This design was run with a modified .lib file in place of the original IHP SG13G2 PDK's. Gate delays, capacitances and power were changed (see the excerpt below), so these are not the results of the original IHP SG13G2. The PDK's .lef, .gds and wire RC files are unchanged.

$ cat config.mk
export PLATFORM = ihp-sg13g2
export DESIGN_NAME = prbs_pattern_tx
export DESIGN_NICKNAME = d
export VERILOG_FILES = /design/src/rtl/prbs_pattern_tx.sv
export SDC_FILE = /design/constraint.sdc
export NUM_CORES = 1
export LEC_CHECK = 0
export ABC_AREA = 1
export BUFFER_PORTS_ARGS = -buffer_cell sg13g2_buf_2
export CORE_MARGIN = 20
export CORE_UTILIZATION = 27
export DETAILED_ROUTE_END_ITERATION = 16
export GPL_ROUTABILITY_DRIVEN = 0
export GPL_TIMING_DRIVEN = 0
export LIB_FILES = /design/modified/sg13g2_stdcell_typ_1p20V_25C.lib
export PLACE_DENSITY = 0.54
export SYNTH_ARGS = -nofsm -noshare
export SYNTH_HDL_FRONTEND = slang
export SYNTH_SLANG_ARGS = --single-unit
$ cat constraint.sdc
create_clock -name clk -period 1.4 [get_ports clk]
set_input_delay 0.21 -clock clk [delete_from_list [all_inputs] [get_ports clk]]
set_output_delay 0.21 -clock clk [all_outputs]
set_load 0.01 [all_outputs]
$ cat src/rtl/prbs_pattern_tx.sv
// rtl/prbs_pattern_tx.sv - serial sync-pattern then PRBS-15 transmit source
//
// Purpose: on start, sends the 32-bit sync frame n times back-to-back
// (byte PATTERN[31:24] first, each byte LSB first), then switches without a
// gap to a free-running PRBS-15 (x^15+x^14+1) stream until stop.
//
// Ports:
//   clk        in   rising-edge clock
//   rst        in   synchronous active-high reset
//   start      in   begin transmission (accepted only in IDLE)
//   stop       in   end the PRBS phase (sampled only in PRBS)
//   n[2:0]     in   number of sync frames, latched on accepted start
//   err_inj    in   invert the bit being registered (PRBS_TX_ERR_INJ_EN only)
//   data_out   out  registered serial bit, 0 whenever data_valid is low
//   data_valid out  data_out carries a pattern or PRBS bit
//   busy       out  transmission in progress (aligned with data_valid)
//   pat_done   out  one-cycle pulse alongside the last pattern bit
//
// Optional feature macro: PRBS_TX_ERR_INJ_EN (adds err_inj input).

module prbs_pattern_tx #(
  parameter logic [31:0] PATTERN = 32'hABCDEF01,
  parameter logic [14:0] SEED    = 15'h7FFF
) (
  input  logic       clk,
  input  logic       rst,
  input  logic       start,
  input  logic       stop,
  input  logic [2:0] n,
`ifdef PRBS_TX_ERR_INJ_EN
  input  logic       err_inj,
`endif
  output logic       data_out,
  output logic       data_valid,
  output logic       busy,
  output logic       pat_done
);

  // An all-zero seed would lock the LFSR, so it is replaced.
  localparam logic [14:0] SEED_EFF = (SEED == 15'd0) ? 15'h7FFF : SEED;

  typedef enum logic [1:0] {
    S_IDLE    = 2'd0,
    S_PATTERN = 2'd1,
    S_PRBS    = 2'd2
  } state_t;

  state_t      state, state_nxt;
  logic [2:0]  n_lat, n_lat_nxt;
  logic [4:0]  bit_cnt, bit_cnt_nxt;
  logic [2:0]  frame_cnt, frame_cnt_nxt;
  logic [14:0] lfsr, lfsr_nxt;
  logic        data_out_nxt;
  logic        data_valid_nxt;
  logic        busy_nxt;
  logic        pat_done_nxt;
  logic        tx_en;
  logic        tx_bit;
  logic        inj;

`ifdef PRBS_TX_ERR_INJ_EN
  assign inj = err_inj;
`else
  assign inj = 1'b0;
`endif

  always_ff @(posedge clk) begin
    if (rst) begin
      state      <= S_IDLE;
      n_lat      <= 3'd0;
      bit_cnt    <= 5'd0;
      frame_cnt  <= 3'd0;
      lfsr       <= SEED_EFF;
      data_out   <= 1'b0;
      data_valid <= 1'b0;
      busy       <= 1'b0;
      pat_done   <= 1'b0;
    end else begin
      state      <= state_nxt;
      n_lat      <= n_lat_nxt;
      bit_cnt    <= bit_cnt_nxt;
      frame_cnt  <= frame_cnt_nxt;
      lfsr       <= lfsr_nxt;
      data_out   <= data_out_nxt;
      data_valid <= data_valid_nxt;
      busy       <= busy_nxt;
      pat_done   <= pat_done_nxt;
    end
  end

  always_comb begin
    state_nxt     = state;
    n_lat_nxt     = n_lat;
    bit_cnt_nxt   = bit_cnt;
    frame_cnt_nxt = frame_cnt;
    lfsr_nxt      = lfsr;
    pat_done_nxt  = 1'b0;
    tx_en         = 1'b0;
    tx_bit        = 1'b0;

    case (state)
      S_IDLE: begin
        if (start) begin
          n_lat_nxt     = n;
          bit_cnt_nxt   = 5'd0;
          frame_cnt_nxt = 3'd0;
          lfsr_nxt      = SEED_EFF;
          state_nxt     = (n != 3'd0) ? S_PATTERN : S_PRBS;
        end
      end

      S_PATTERN: begin
        tx_en = 1'b1;
        // Byte (3 - bit_cnt[4:3]) first from the MSB end, bit bit_cnt[2:0]
        // within it; 3 - x on two bits is simply ~x.
        tx_bit      = PATTERN[{~bit_cnt[4:3], bit_cnt[2:0]}];
        bit_cnt_nxt = bit_cnt + 5'd1;
        if (bit_cnt == 5'd31) begin
          frame_cnt_nxt = frame_cnt + 3'd1;
          if (frame_cnt == n_lat - 3'd1) begin
            state_nxt    = S_PRBS;
            pat_done_nxt = 1'b1;
          end
        end
      end

      S_PRBS: begin
        tx_en    = 1'b1;
        tx_bit   = lfsr[14];
        lfsr_nxt = {lfsr[13:0], lfsr[14] ^ lfsr[13]};
        if (stop) begin
          state_nxt = S_IDLE;
        end
      end

      default: begin
        state_nxt = S_IDLE;
      end
    endcase

    // Outputs lag the state by one register stage; data_out is held at 0
    // whenever no bit is being sent.
    data_valid_nxt = tx_en;
    busy_nxt       = tx_en;
    data_out_nxt   = tx_en & (tx_bit ^ inj);
  end

endmodule

$ cat ihp-sg13g2_excerpts/config.mk
# Excerpt of ihp-sg13g2/config.mk
# A value set with ?= is a default, which the design's own settings replace.
export DONT_USE_CELLS += \
sg13g2_lgcp_1 \
sg13g2_sighold \
sg13g2_slgcp_1 \
sg13g2_dfrbp_2
export CORE_MARGIN ?= 17.5
export PLACE_DENSITY ?= 0.65
export MIN_ROUTING_LAYER    ?= Metal2
export MAX_ROUTING_LAYER    ?= Metal5
$ cat ihp-sg13g2_excerpts/tech.lef
# Excerpt of ihp-sg13g2/lef/sg13g2_tech.lef
LAYER Metal2
  TYPE ROUTING ;
  DIRECTION VERTICAL ;
  PITCH 0.48 ;
  WIDTH 0.20 ;
END Metal2
LAYER Metal3
  TYPE ROUTING ;
  DIRECTION HORIZONTAL ;
  PITCH 0.42 ;
  WIDTH 0.20 ;
END Metal3
LAYER Metal4
  TYPE ROUTING ;
  DIRECTION VERTICAL ;
  PITCH 0.48 ;
  WIDTH 0.20 ;
END Metal4
LAYER Metal5
  TYPE ROUTING ;
  DIRECTION HORIZONTAL ;
  PITCH 0.42 ;
  WIDTH 0.20 ;
END Metal5
# Excerpt of ihp-sg13g2/lef/sg13g2_stdcell.lef
SITE CoreSite
  CLASS CORE ;
  SIZE 0.48 BY 3.78 ;
END CoreSite
$ cat ihp-sg13g2_excerpts/setRC.tcl
# Excerpt of ihp-sg13g2/setRC.tcl
# Resistance in kohm and capacitance in pF, per um of wire. Final timing uses extracted values instead.
set_layer_rc -layer Metal2 -resistance 2.53519E-03 -capacitance 1.69121E-04
set_layer_rc -layer Metal3 -resistance 1.54329E-03 -capacitance 1.82832E-04
set_layer_rc -layer Metal4 -resistance 6.31424E-04 -capacitance 1.66454E-04
set_layer_rc -layer Metal5 -resistance 6.84051E-04 -capacitance 8.57431E-05
set_wire_rc -signal -resistance 2.07259E-03 -capacitance 1.73072E-04
set_wire_rc -clock -resistance 2.48603E-03 -capacitance 1.44812E-04
$ cat ihp-sg13g2_excerpts/modified/cells.lib
/* modified .lib: these are not the original PDK's values */
/* An excerpt, not the whole library; the values are the modified ones that the flow read. It holds,
   for a selection of cell families, the type with the most total area after synthesis of run 1.
   Some cells of the worst setup path after synthesis of run 1 are included. Delay tables are given
   for some arcs of that path, cut to the rows and columns near its slews and loads. The other
   tables are samples, cut to their first index points. Everything else is left out. */
/* /design/modified/sg13g2_stdcell_typ_1p20V_25C.lib (modified) */
library (sg13g2_stdcell_typ_1p20V_25C) {
  delay_model : table_lookup;
  capacitive_load_unit (1,pf);
  leakage_power_unit : "1pW";
  time_unit : "1ns";
  voltage_unit : "1V";
  nom_voltage : 1.2;
  power_lut_template (POWER_7x7ds1) {
    variable_1 : input_transition_time;
    variable_2 : total_output_net_capacitance;
  }
  lu_table_template (TIMING_DELAY_7x7ds1) {
    variable_1 : input_net_transition;
    variable_2 : total_output_net_capacitance;
  }
  power_lut_template (passive_POWER_7x1ds1) {
    variable_1 : input_transition_time;
  }
  cell (sg13g2_a21oi_1) {
    area : 9.072;
    cell_leakage_power : 272.455;
    pin (Y) {
      direction : "output";
      function : "!((A1*A2)+B1)";
      max_capacitance : 0.3;
      timing () {
        related_pin : "A1";
        timing_sense : negative_unate;
        timing_type : combinational;
        cell_rise (TIMING_DELAY_7x7ds1) {
          index_1 ("0.0186, 0.0966, 0.174");
          index_2 ("0.001, 0.0234");
          values ( \
            "0.032368, 0.123305", \
            "0.050127, 0.145702", \
            "0.0598483, 0.164532" \
          );
        }
      }
    }
    pin (A1) {
      direction : "input";
      capacitance : 0.00337559;
    }
    pin (A2) {
      direction : "input";
      capacitance : 0.00341543;
    }
    pin (B1) {
      direction : "input";
      capacitance : 0.00322368;
    }
  }
  cell (sg13g2_and3_1) {
    area : 12.7008;
    cell_leakage_power : 307.99;
    pin (X) {
      direction : "output";
      function : "(A*B*C)";
      max_capacitance : 0.3;
      timing () {
        related_pin : "A";
        timing_sense : positive_unate;
        timing_type : combinational;
        cell_rise (TIMING_DELAY_7x7ds1) {
          index_1 ("0.0186, 0.0966, 0.174");
          index_2 ("0.001, 0.0234, 0.039");
          values ( \
            "0.0961934, 0.177094, 0.224134", \
            "0.130219, 0.211665, 0.259014", \
            "0.154988, 0.238077, 0.285449" \
          );
        }
      }
    }
    pin (A) {
      direction : "input";
      capacitance : 0.00294144;
    }
    pin (B) {
      direction : "input";
      capacitance : 0.00291672;
    }
    pin (C) {
      direction : "input";
      capacitance : 0.00292608;
    }
  }
  cell (sg13g2_buf_8) {
    area : 23.5872;
    cell_leakage_power : 935.132;
    pin (X) {
      direction : "output";
      function : "A";
      max_capacitance : 2.4;
      timing () {
        related_pin : "A";
        timing_sense : positive_unate;
        timing_type : combinational;
        cell_rise (TIMING_DELAY_7x7ds1) {
          index_1 ("0.0186, 0.0966");
          index_2 ("0.001, 0.1872");
          values ( \
            "0.0385506, 0.0888106", \
            "0.0646382, 0.11571" \
          );
        }
      }
    }
    pin (A) {
      direction : "input";
      capacitance : 0.00813749;
    }
  }
  cell (sg13g2_dfrbpq_1) {
    area : 48.9888;
    cell_leakage_power : 985.296;
    pin (Q) {
      direction : "output";
      function : "IQ";
      max_capacitance : 0.3;
      timing () {
        related_pin : "CLK";
        timing_sense : non_unate;
        timing_type : rising_edge;
        cell_rise (TIMING_DELAY_7x7ds1) {
          index_1 ("0.0186, 0.0966");
          index_2 ("0.001, 0.0234, 0.039");
          values ( \
            "0.114108, 0.161736, 0.193357", \
            "0.141535, 0.189582, 0.221288" \
          );
        }
      }
    }
    pin (CLK) {
      direction : "input";
      capacitance : 0.0034344;
      internal_power () {
        rise_power (passive_POWER_7x1ds1) {
          index_1 ("0.0186, 0.0966");
          values ( \
            "0.00927931, 0.00895482" \
          );
        }
      }
    }
    pin (D) {
      direction : "input";
      capacitance : 0.00176033;
    }
    pin (RESET_B) {
      direction : "input";
      capacitance : 0.00630746;
    }
    ff (IQ,IQN) {
      clear : "RESET_B'";
      clocked_on : "CLK";
      next_state : "D";
    }
  }
  cell (sg13g2_inv_1) {
    area : 5.4432;
    cell_leakage_power : 146.797;
    pin (Y) {
      direction : "output";
      function : "!(A)";
      max_capacitance : 0.3;
    }
    pin (A) {
      direction : "input";
      capacitance : 0.00346961;
    }
  }
  cell (sg13g2_inv_4) {
    area : 10.8864;
    pin (Y) {
      direction : "output";
      function : "!(A)";
      max_capacitance : 1.2;
      timing () {
        related_pin : "A";
        timing_sense : negative_unate;
        timing_type : combinational;
        cell_rise (TIMING_DELAY_7x7ds1) {
          index_1 ("0.0186, 0.0966, 0.174");
          index_2 ("0.001, 0.0936");
          values ( \
            "0.0155403, 0.0785009", \
            "0.0288914, 0.117946", \
            "0.0353129, 0.149116" \
          );
        }
      }
    }
    pin (A) {
      direction : "input";
      capacitance : 0.0135775;
    }
  }
  cell (sg13g2_nand2_1) {
    area : 7.2576;
    cell_leakage_power : 121.056;
    pin (Y) {
      direction : "output";
      function : "!(A*B)";
      max_capacitance : 0.3;
      internal_power () {
        related_pin : "B";
        rise_power (POWER_7x7ds1) {
          index_1 ("0.0186, 0.0966, 0.174");
          index_2 ("0.001, 0.0234, 0.039");
          values ( \
            "0.00145779, 0.00156805, 0.00154961", \
            "0.00134379, 0.00146632, 0.0014702", \
            "0.00143073, 0.00142023, 0.00144797" \
          );
        }
      }
    }
    pin (A) {
      direction : "input";
      capacitance : 0.00291479;
    }
    pin (B) {
      direction : "input";
      capacitance : 0.0030079;
    }
  }
  cell (sg13g2_nand3_1) {
    area : 9.072;
    pin (Y) {
      direction : "output";
      function : "!(A*B*C)";
      max_capacitance : 0.3;
      timing () {
        related_pin : "A";
        timing_sense : negative_unate;
        timing_type : combinational;
        cell_fall (TIMING_DELAY_7x7ds1) {
          index_1 ("0.0186, 0.0966");
          index_2 ("0.001, 0.0234");
          values ( \
            "0.0377795, 0.155009", \
            "0.0597017, 0.18669" \
          );
        }
      }
    }
    pin (A) {
      direction : "input";
      capacitance : 0.00290857;
    }
    pin (B) {
      direction : "input";
      capacitance : 0.00303958;
    }
    pin (C) {
      direction : "input";
      capacitance : 0.00300896;
    }
  }
  cell (sg13g2_nor2_1) {
    area : 7.2576;
    cell_leakage_power : 115.264;
    pin (Y) {
      direction : "output";
      function : "!(A+B)";
      max_capacitance : 0.3;
      internal_power () {
        related_pin : "B";
        rise_power (POWER_7x7ds1) {
          index_1 ("0.0186, 0.0966");
          index_2 ("0.001, 0.0234");
          values ( \
            "0.00264085, 0.00313479", \
            "0.00254223, 0.00283533" \
          );
        }
      }
    }
    pin (A) {
      direction : "input";
      capacitance : 0.00273661;
    }
    pin (B) {
      direction : "input";
      capacitance : 0.00262715;
    }
  }
  cell (sg13g2_nor2_2) {
    area : 10.8864;
    pin (Y) {
      direction : "output";
      function : "!(A+B)";
      max_capacitance : 0.3;
      timing () {
        related_pin : "B";
        timing_sense : negative_unate;
        timing_type : combinational;
        cell_rise (TIMING_DELAY_7x7ds1) {
          index_1 ("0.0186, 0.0966");
          index_2 ("0.0234, 0.039");
          values ( \
            "0.0725016, 0.105832", \
            "0.0972667, 0.131345" \
          );
        }
      }
    }
    pin (A) {
      direction : "input";
      capacitance : 0.00522299;
    }
    pin (B) {
      direction : "input";
      capacitance : 0.00504389;
    }
  }
  cell (sg13g2_nor3_2) {
    area : 16.3296;
    pin (Y) {
      direction : "output";
      function : "!(A+B+C)";
      max_capacitance : 0.6;
      timing () {
        related_pin : "C";
        timing_sense : negative_unate;
        timing_type : combinational;
        cell_rise (TIMING_DELAY_7x7ds1) {
          index_1 ("0.0186, 0.0966, 0.174");
          index_2 ("0.001, 0.0468");
          values ( \
            "0.0337975, 0.185074", \
            "0.050755, 0.206472", \
            "0.0611675, 0.228817" \
          );
        }
      }
    }
    pin (A) {
      direction : "input";
      capacitance : 0.00518372;
    }
    pin (B) {
      direction : "input";
      capacitance : 0.00517662;
    }
    pin (C) {
      direction : "input";
      capacitance : 0.00501466;
    }
  }
  cell (sg13g2_o21ai_1) {
    area : 9.072;
    cell_leakage_power : 245.682;
    pin (Y) {
      direction : "output";
      function : "!((A1+A2)*B1)";
      max_capacitance : 0.3;
      timing () {
        related_pin : "A1";
        timing_sense : negative_unate;
        timing_type : combinational;
        cell_rise (TIMING_DELAY_7x7ds1) {
          index_1 ("0.0186, 0.0966");
          index_2 ("0.001, 0.0234");
          values ( \
            "0.046789, 0.156539", \
            "0.0667438, 0.179222" \
          );
        }
      }
    }
    pin (A1) {
      direction : "input";
      capacitance : 0.00387728;
    }
    pin (A2) {
      direction : "input";
      capacitance : 0.00384169;
    }
    pin (B1) {
      direction : "input";
      capacitance : 0.00369107;
    }
  }
  cell (sg13g2_tiehi) {
    area : 7.2576;
    cell_leakage_power : 124.261;
    pin (L_HI) {
      direction : "output";
      function : "1";
    }
  }
}
(results with the modified .lib)
==> The excerpt's cells in the synthesized netlist of run 1 <==
{ "synth_cells_by_type": {"columns": ["lib_cell", "count", "area_um2"], "rows": [
  ["dfrbpq_1", 31, 1518.7],
  ["nand2_1", 39, 283.0],
  ["nor2_1", 24, 174.2],
  ["nand3_1", 13, 117.9],
  ["a21oi_1", 12, 108.9],
  ["inv_1", 17, 92.5],
  ["o21ai_1", 10, 90.7],
  ["nor2_2", 5, 54.4],
  ["nor3_2", 2, 32.7],
  ["buf_8", 1, 23.6],
  ["inv_4", 2, 21.8],
  ["and3_1", 1, 12.7],
  ["tiehi", 1, 7.3],
  ["other types (8)", 28, 253.9],
  ["all cells", 186, 2792.3]
]} }

==> Slew, load and delay along the worst setup path after synthesis of run 1 <==
No wires, ideal clock.
{ "synth_path_start": {"path_type": "in2reg", "input_arrival_ns": 0.2100} }
{ "synth_arcs": {"columns": ["lib_cell", "arc", "edges", "input_transition_ns", "fanout", "load_pF", "arc_delay_ns", "t_out_ns"], "rows": [
  ["nor3_2", "C to Y", "fall to rise", 0.0000, 3, 0.0114, 0.0639, 0.2739],
  ["nor2_2", "B to Y", "rise to fall", 0.0797, 4, 0.0230, 0.0567, 0.3306],
  ["inv_4", "A to Y", "fall to rise", 0.0402, 3, 0.0133, 0.0286, 0.3592],
  ["nor2_2", "B to Y", "rise to fall", 0.0233, 4, 0.0153, 0.0288, 0.3880],
  ["nor2_2", "B to Y", "fall to rise", 0.0268, 6, 0.0272, 0.0833, 0.4713],
  ["buf_8", "A to X", "rise to rise", 0.0941, 10, 0.0294, 0.0716, 0.5429],
  ["nand3_1", "A to Y", "rise to fall", 0.0217, 1, 0.0018, 0.0427, 0.5856]
]} }
{ "synth_capture": {"t_arrival_ns": 0.5856, "t_required_ns": 1.3101, "setup_slack_ns": 0.7245} }

(results with the modified .lib)
==> out/metrics.json, run 1 <==
{
  "outcome": "finished, final reports clean",
  "detailedPlace.worstSlack_ns": 0.4338,
  "nets": 246,
  "max_cap_viol": 0,
  "fin_skew_ns": 0.003394,
  "vdd.ir_drop.worst_v": 0.004289,
  "syn_area_per_cell_um2": 15.01,
  "cell_area_after_synthesis_um2": 2792,
  "well_tap_count": 0,
  "post_synth_inst_count": 186,
  "post_cts_resized": 0,
  "clock_power_share_pct": 24.4,
  "grt_setup_unrepaired": "no",
  "ys_warn_count": 1,
  "final_layout_size_suffix_gt1_share_pct": 14.71,
  "avgRoutedWirePerCell_um": 17.10,
  "tritoncts_num_sinks": 31,
  "timing.final.setup_violations": 0,
  "post_synth_most_frequent_cells": "39 x sg13g2_nand2_1, 31 x sg13g2_dfrbpq_1, 24 x sg13g2_nor2_1",
  "viasPerCell": 4.975,
  "crit_required_ns": 1.45,
  "cts_tree": "done",
  "synth_top_flop_cell": "sg13g2_dfrbpq_1",
  "start_util_pct": 28.05,
  "crit_chain": "nor3_2 > nor2_2 > inv_4 > nor2_2 > nor2_2 > buf_8 > buf_1 > nand3_1",
  "fmax_mhz": 1132,
  "drt-total-wl_mm": 4.070,
  "chipHeight_um": 141.7,
  "max_fanout_violation_count": 0,
  "cts_htree_levels": 3,
  "yosys_register_bits": 31,
  "first_global_vias": 1252,
  "timing.critical_path.slowest_stage_cell": "sg13g2_dfrbpq_1",
  "leftover_overflow_at_the_end_of_global_routing": 0,
  "insertedDiodeCount": 0,
  "tritoncts.num_buffers": 9,
  "timing.final.max_slew_violations": 0,
  "timing.final.hold_violations": 0,
  "crit_path_start_kind": "register",
  "path_common_cell": "sg13g2_nor2_2",
  "cellPowerDensity_nw_per_um2": 646.1,
  "area.growth.synth_to_final_pct": 16.70,
  "min_path_type": "in2reg",
  "leakage_nw": 899.9,
  "core-area_um2": 9954,
  "clk_pin_slew_worst_paths_ns": 0.03,
  "maximum_number_of_pins_on_one_net_before_global_route_repair": 9,
  "top_cell_type_by_total_area_after_synthesis": "sg13g2_dfrbpq_1",
  "max_slew_margin_pct": 93.50,
  "worst_pin_slew_ns": 0.1630,
  "finalCriticalPeriod_ns": 0.8834,
  "critical_path.endpoint_type": "register",
  "internal_dissipation_mw": 1.572,
  "power.share.sequential_pct": 56.4,
  "synthMostInstantiatedCell": "sg13g2_nand2_1",
  "grt_first_pass_wirelength_mm": 6.818,
  "final.period_utilization_pct": 63.10,
  "switching_power_mw": 0.5328,
  "post-cts-setup-buffer-count": 0,
  "critical_path_peak_fanout": 8,
  "drc": 0,
  "yosys.cell_types.count": 21,
  "clk_root_buffer_cell": "sg13g2_buf_4",
  "worst_setup_path_class": "reg2reg",
  "synth.area.top_cells": "sg13g2_dfrbpq_1 54%, sg13g2_nand2_1 10%, sg13g2_nor2_1 6.2%, sg13g2_nand3_1 4.2%, sg13g2_a21oi_1 3.9%",
  "max_stage_delay_ns": 0.16,
  "drtPass1Iterations": 4,
  "fin_setup_tns_ns": 0,
  "post_drt_antenna_nets": 0,
  "timing.critical_path.arrival_ns": 0.94,
  "switch_share_pct": 25.30,
  "fp.dieArea_um2": 20080,
  "detailedPlacementHpwl_mm": 3.112,
  "timing.final.ws_setup_ns": 0.5166,
  "buffer_depth_of_the_longest_clock_path": 2,
  "antenna_violations_before_repair": 0,
  "pin_count": 11,
  "via_count": 1184,
  "fp-row-count": 26,
  "seq_area_frac_synth_pct": 54.39,
  "number_of_buffers_inserted_by_port_buffering": 9,
  "gr-usage-all-layers_pct": 3.196,
  "clk_latency_ns": 0.15,
  "drt_iter0_drc": 41,
  "dieWidth_um": 141.7,
  "cts.hold.buffers_added": 0,
  "synth_top_area_share_pct": 54.39,
  "power.share.combinational_pct": 19.2
}
## area by class of cell
| class | instances | area [µm²] |
|---|---|---|
| timing repair buffer | 12 | 103.4 |
| inverter | 22 | 136.1 |
| clock buffer | 10 | 145.2 |
| fill | 673 | 6695 |
| multi-input combinational | 127 | 1074 |
| tie | 31 | 225.0 |
| sequential | 31 | 1519 |
| buffer | 5 | 56.25 |
## final timing paths
check	start	endpoint	slack [ns]	depth (start not counted)
setup / recovery	state[0]$_SDFFE_PP0P_	lfsr[5]$_SDFFE_PP1P_	0.52	8
hold / removal	n[1]	n_lat[1]$_SDFFE_PP0P_	0.19	3
setup reg to reg	state[0]$_SDFFE_PP0P_	lfsr[5]$_SDFFE_PP1P_	0.52	8
hold reg to reg	bit_cnt[2]$_SDFFE_PP0P_	bit_cnt[2]$_SDFFE_PP0P_	0.20	2
## per-stage QoR
stage,cell area [µm²],total power [mW],util [%],instances,hold WS (ns)
2_1_floorplan,3010,1.495,-,216,0.1904
3_3_place_gp,3092,1.590,31.06,225,0.2017
3_5_place_dp,3114,1.604,31.28,228,0.2011
4_1_cts,3259,2.125,32.74,238,0.1847
5_1_grt,3259,2.225,32.74,238,0.1788
6_report,3259,2.105,32.74,238,0.1897
## registers in the layout, indices dropped and copies added, names as in the netlist
register   cells
lfsr          15
bit_cnt        5
frame_cnt      3
n_lat          3
state          2
busy           1
data_out       1
pat_done       1
## layout by cell type, fill, tap and decap left out
master,netlist,layout
sg13g2_nand2_1,39,39
sg13g2_dfrbpq_1,31,31
sg13g2_tiehi,1,31
sg13g2_nor2_1,24,24
sg13g2_inv_1,17,17
sg13g2_nand3_1,13,13
sg13g2_a21oi_1,12,12
sg13g2_buf_2,2,11
sg13g2_o21ai_1,10,10
sg13g2_buf_4,0,10
sg13g2_nor2b_1,9,9
sg13g2_nor3_1,8,8
sg13g2_nor2_2,5,5
sg13g2_buf_1,2,5
sg13g2_inv_2,3,3
sg13g2_inv_4,2,2
sg13g2_nor3_2,2,2
sg13g2_a22oi_1,2,2
sg13g2_nand2_2,1,1
sg13g2_buf_8,1,1
sg13g2_nand3b_1,1,1
sg13g2_and3_1,1,1
## worst max-delay path: cells and delay by family, from the launching register on
| family | cells | cell delay [ns] |
|---|---|---|
| buffers and inverters | 3 | 0.22 |
| AND/OR/NAND/NOR | 5 | 0.40 |
| flip-flops | 1 | 0.16 |
## cells by family after synthesis
group / Yosys count / share of synthesized area, %
AOI/OAI and AO/OA: 24 / 7.925
buffers and inverters: 27 / 6.888
DFF: 31 / 54.39
other: 1 / 0.2599
and+or+nand+nor: 103 / 30.54
## metal layers
metal,share of wire [%],track usage [%],vias to the layer above,wire [µm]
Metal1,-,-,691,-
Metal2,52,7.714,487,2106
Metal3,47,5.352,6,1929
Metal4,0.84,0,0,34
Metal5,0,0,-,0
## power groups by stage
stage	combinational, mW	sequential [mW]	clock, mW
global route	0.463	1.20	0.562
detailed placement	0.408	1.20	0
floorplan	0.312	1.18	0
finish	0.405	1.19	0.513
global placement	0.396	1.19	0
CTS	0.409	1.19	0.527
Power figures use the tool's default switching activity.
==> run 2, diff against run 1 <==
- clock period: 1.4 -> 0.85 ns (I/O delays scaled with it)
(results with the modified .lib)
==> out/metrics.json, run 2 (synthesis results as in run 1) <==
{
  "timing.final.max_slew_violations": {"value": 0, "change": "unchanged"},
  "timing.critical_path.slowest_stage_cell": "sg13g2_dfrbpq_1",
  "nets": {"value": 247, "change": "+0.41%"},
  "timing.final.hold_violations": {"value": 0, "change": "unchanged"},
  "chipHeight": {"value": 141.7, "unit": "µm", "change": "unchanged"},
  "grt_util_metal2": {"value": 7.880, "unit": "%", "change": "+0.17 points"},
  "largest_reg_flops": {"value": 15, "change": "unchanged"},
  "insertedDiodeCount": {"value": 0, "change": "unchanged"},
  "leftover_overflow_at_the_end_of_global_routing": {"value": 0, "change": "unchanged"},
  "fmax": {"value": 1283, "unit": "MHz", "change": "+13%"},
  "fin_skew": {"value": 0.002378, "unit": "ns", "change": "-0.001016 ns"},
  "power.share.combinational": {"value": 19.5, "unit": "%", "change": "+0.3 points"},
  "finalCriticalPeriod": {"value": 0.7792, "unit": "ns", "change": "-0.1042 ns"},
  "max_slew_margin": {"value": 93.39, "unit": "%", "change": "-0.11 points"},
  "dieWidth": {"value": 141.7, "unit": "µm", "change": "unchanged"},
  "pin_count": {"value": 11, "change": "unchanged"},
  "area.growth.synth_to_final_pct": 17.15,
  "global_route.peak_usage_layer": "Metal2",
  "post_drt_antenna_nets": {"value": 0, "change": "unchanged"},
  "gr-usage-all-layers": {"value": 3.222, "unit": "%", "change": "+0.025 points"},
  "gr-usage-metal4": {"value": 0, "unit": "%", "change": "unchanged"},
  "detailedPlacementHpwl": {"value": 3.112, "unit": "mm", "change": "unchanged"},
  "critPathTopFamily": "simple AND/OR/NAND/NOR gates",
  "cts_tree": "done",
  "max_fanout_violation_count": {"value": 0, "change": "unchanged"},
  "max_cap_viol": {"value": 0, "change": "unchanged"},
  "min_path_type": "in2reg",
  "reg2reg_slack": {"value": 0.07, "unit": "ns", "change": "-0.45 ns"},
  "buffer_depth_of_the_longest_clock_path": {"value": 2, "change": "unchanged"},
  "well_tap_count": {"value": 0, "change": "unchanged"},
  "fp-row-count": {"value": 26, "change": "unchanged"},
  "dp.cells": {"value": 228, "change": "unchanged"},
  "internal_dissipation": {"value": 2.599, "unit": "mW", "change": "+65%"},
  "grt.metal3_usage": {"value": 5.317, "unit": "%", "change": "-0.036 points"},
  "worst_pin_slew": {"value": 0.1657, "unit": "ns", "change": "+0.002690 ns"},
  "most_common_library_cell_in_the_layout_ignoring_fill_and_taps": "sg13g2_nand2_1",
  "final.period_utilization": {"value": 91.67, "unit": "%", "change": "+29 points"},
  "post_detailed_placement_cell_area": {"value": 3114, "unit": "µm²", "change": "unchanged"},
  "drt-total-wl": {"value": 4.109, "unit": "mm", "change": "+0.96%"},
  "worst_setup_path_class": "reg2reg",
  "tritoncts.num_buffers": {"value": 9, "change": "unchanged"},
  "first_global_vias": {"value": 1256, "change": "+0.32%"},
  "drc": {"value": 0, "change": "unchanged"},
  "clock_power_share": {"value": 24.2, "unit": "%", "change": "-0.2 points"},
  "max_stage_delay": {"value": 0.16, "unit": "ns", "change": "about the same"},
  "via_count": {"value": 1182, "change": "-0.17%"},
  "core-area": {"value": 9954, "unit": "µm²", "change": "unchanged"},
  "tritoncts_num_sinks": {"value": 31, "change": "unchanged"},
  "final_layout_size_suffix_gt1_share": {"value": 15.90, "unit": "%", "change": "+1.2 points"},
  "antenna_violations_before_repair": {"value": 0, "change": "unchanged"},
  "switch_share": {"value": 25.22, "unit": "%", "change": "-0.082 points"},
  "cts_htree_levels": {"value": 3, "change": "unchanged"},
  "layout_top_registers": "lfsr (15), bit_cnt (5)",
  "fin_setup_tns": {"value": 0, "unit": "ns", "change": "unchanged"},
  "layout.cells.most_common_list": "39 x sg13g2_nand2_1, 31 x sg13g2_dfrbpq_1, 31 x sg13g2_tiehi",
  "crit_path_start_kind": "register",
  "layout.cell_area.non_filler": {"value": 3271, "unit": "µm²", "change": "+0.39%"},
  "start_util": {"value": 28.05, "unit": "%", "change": "unchanged"},
  "maximum_number_of_pins_on_one_net_before_global_route_repair": {"value": 9, "change": "unchanged"},
  "power.share.sequential": {"value": 56.3, "unit": "%", "change": "about the same"},
  "critical_path_peak_fanout": {"value": 8, "change": "unchanged"},
  "viasPerCell": {"value": 4.946, "change": "-0.59%"},
  "number_of_buffers_inserted_by_port_buffering": {"value": 9, "change": "unchanged"},
  "layoutNonFillerInstCount": {"value": 239, "change": "+0.42%"},
  "clk_root_buffer_cell": "sg13g2_buf_4",
  "cellPowerDensity": {"value": 1063, "unit": "nW/µm²", "change": "+64%"},
  "switching_power": {"value": 0.8769, "unit": "mW", "change": "+65%"},
  "post-layout-total-power": {"value": 3.477, "unit": "mW", "change": "+65%"},
  "avgRoutedWirePerCell": {"value": 17.19, "unit": "µm", "change": "+0.54%"},
  "crit_chain": "nor3_2 > nor2_2 > inv_4 > nor2_2 > nor2_2 > buf_8 > buf_2 > nand3_1",
  "clk_latency": {"value": 0.15, "unit": "ns", "change": "about the same"},
  "leakage": {"value": 897.9, "unit": "nW", "change": "-0.23%"},
  "drtPass1Iterations": {"value": 4, "change": "unchanged"},
  "crit_required": {"value": 0.90, "unit": "ns", "change": "-0.55 ns"},
  "path_common_cell": "sg13g2_nor2_2",
  "grt_first_pass_wirelength": {"value": 6.861, "unit": "mm", "change": "+0.63%"},
  "timing.final.setup_violations": {"value": 0, "change": "unchanged"},
  "filler_cell_count": {"value": 673, "change": "unchanged"},
  "fp.dieArea": {"value": 20080, "unit": "µm²", "change": "unchanged"},
  "outcome": "finished, final reports clean",
  "drt_iter0_drc": {"value": 37, "change": "-9.8%"},
  "critical_path.endpoint_type": "register",
  "clk_pin_slew_worst_paths": {"value": 0.03, "unit": "ns", "change": "about the same"},
  "vdd.ir_drop.worst": {"value": 0.007058, "unit": "V", "change": "+65%"},
  "grt_setup_unrepaired": "no",
  "crit_buf_inv": {"value": 3, "change": "unchanged"},
  "timing.critical_path.arrival": {"value": 0.83, "unit": "ns", "change": "-0.11 ns"},
  "regMostFlops": "lfsr"
}
## run 2: final timing paths
check / depth (start not counted) / to / startpoint
max: 8 / lfsr[5]$_SDFFE_PP1P_ / state[0]$_SDFFE_PP0P_
max reg2reg: 8 / lfsr[5]$_SDFFE_PP1P_ / state[0]$_SDFFE_PP0P_
min reg2reg: 2 / bit_cnt[2]$_SDFFE_PP0P_ / bit_cnt[2]$_SDFFE_PP0P_
min: 3 / n_lat[1]$_SDFFE_PP0P_ / n[1]
## run 2: worst register-to-register path, stage delays in order, from the launching register on
cell and delay (ns):
sg13g2_dfrbpq_1 0.16, sg13g2_nor3_2 0.10, sg13g2_nor2_2 0.07, sg13g2_inv_4 0.04
sg13g2_nor2_2 0.03, sg13g2_nor2_2 0.08, sg13g2_buf_8 0.06, sg13g2_buf_2 0.08
sg13g2_nand3_1 0.07
## run 2: metrics by stage
step           setup WS (ns)  hold slack [ns]  util [%]
2_1_floorplan         0.2123           0.1904         -
3_3_place_gp          0.1012           0.2017     31.06
3_5_place_dp        -0.04369           0.2011     31.28
4_1_cts              0.01291           0.1022     32.81
5_1_grt             0.001491          0.09634     32.87
6_report             0.07078           0.1072     32.87
## run 2: layout make-up
| class | count | area (µm²) | area share, % |
|---|---|---|---|
| plain buffers | 5 | 56.25 | 1.719 |
| clock buffers | 10 | 145.2 | 4.437 |
| inverters | 22 | 137.9 | 4.215 |
| multi-input cells | 127 | 1074 | 32.83 |
| flip-flops and latches | 31 | 1519 | 46.42 |
| tie cells | 31 | 225.0 | 6.877 |
| repair buffers | 13 | 114.3 | 3.494 |
## run 2: power groups by stage
| stage | sequential (mW) | clock (mW) | combinational [mW] |
|---|---|---|---|
| floorplan | 1.95 | 0 | 0.514 |
| global placement | 1.97 | 0 | 0.652 |
| detailed placement | 1.97 | 0 | 0.672 |
| CTS | 1.96 | 0.867 | 0.681 |
| global route | 1.98 | 0.925 | 0.779 |
| finish | 1.96 | 0.841 | 0.679 |
## run 2: timing repair
item,4_1_cts,5_1_grt
setup endpoints to repair,8,11
hold buffers,0,0
setup buffers,1,0
resized for setup,0,3
cloned,0,0
pin swaps,1,0
## run 2: routing by layer
metal,routed length [µm],up-vias
Metal1,-,694
Metal2,2179,482
Metal3,1896,6
Metal4,34,0
Metal5,0,-
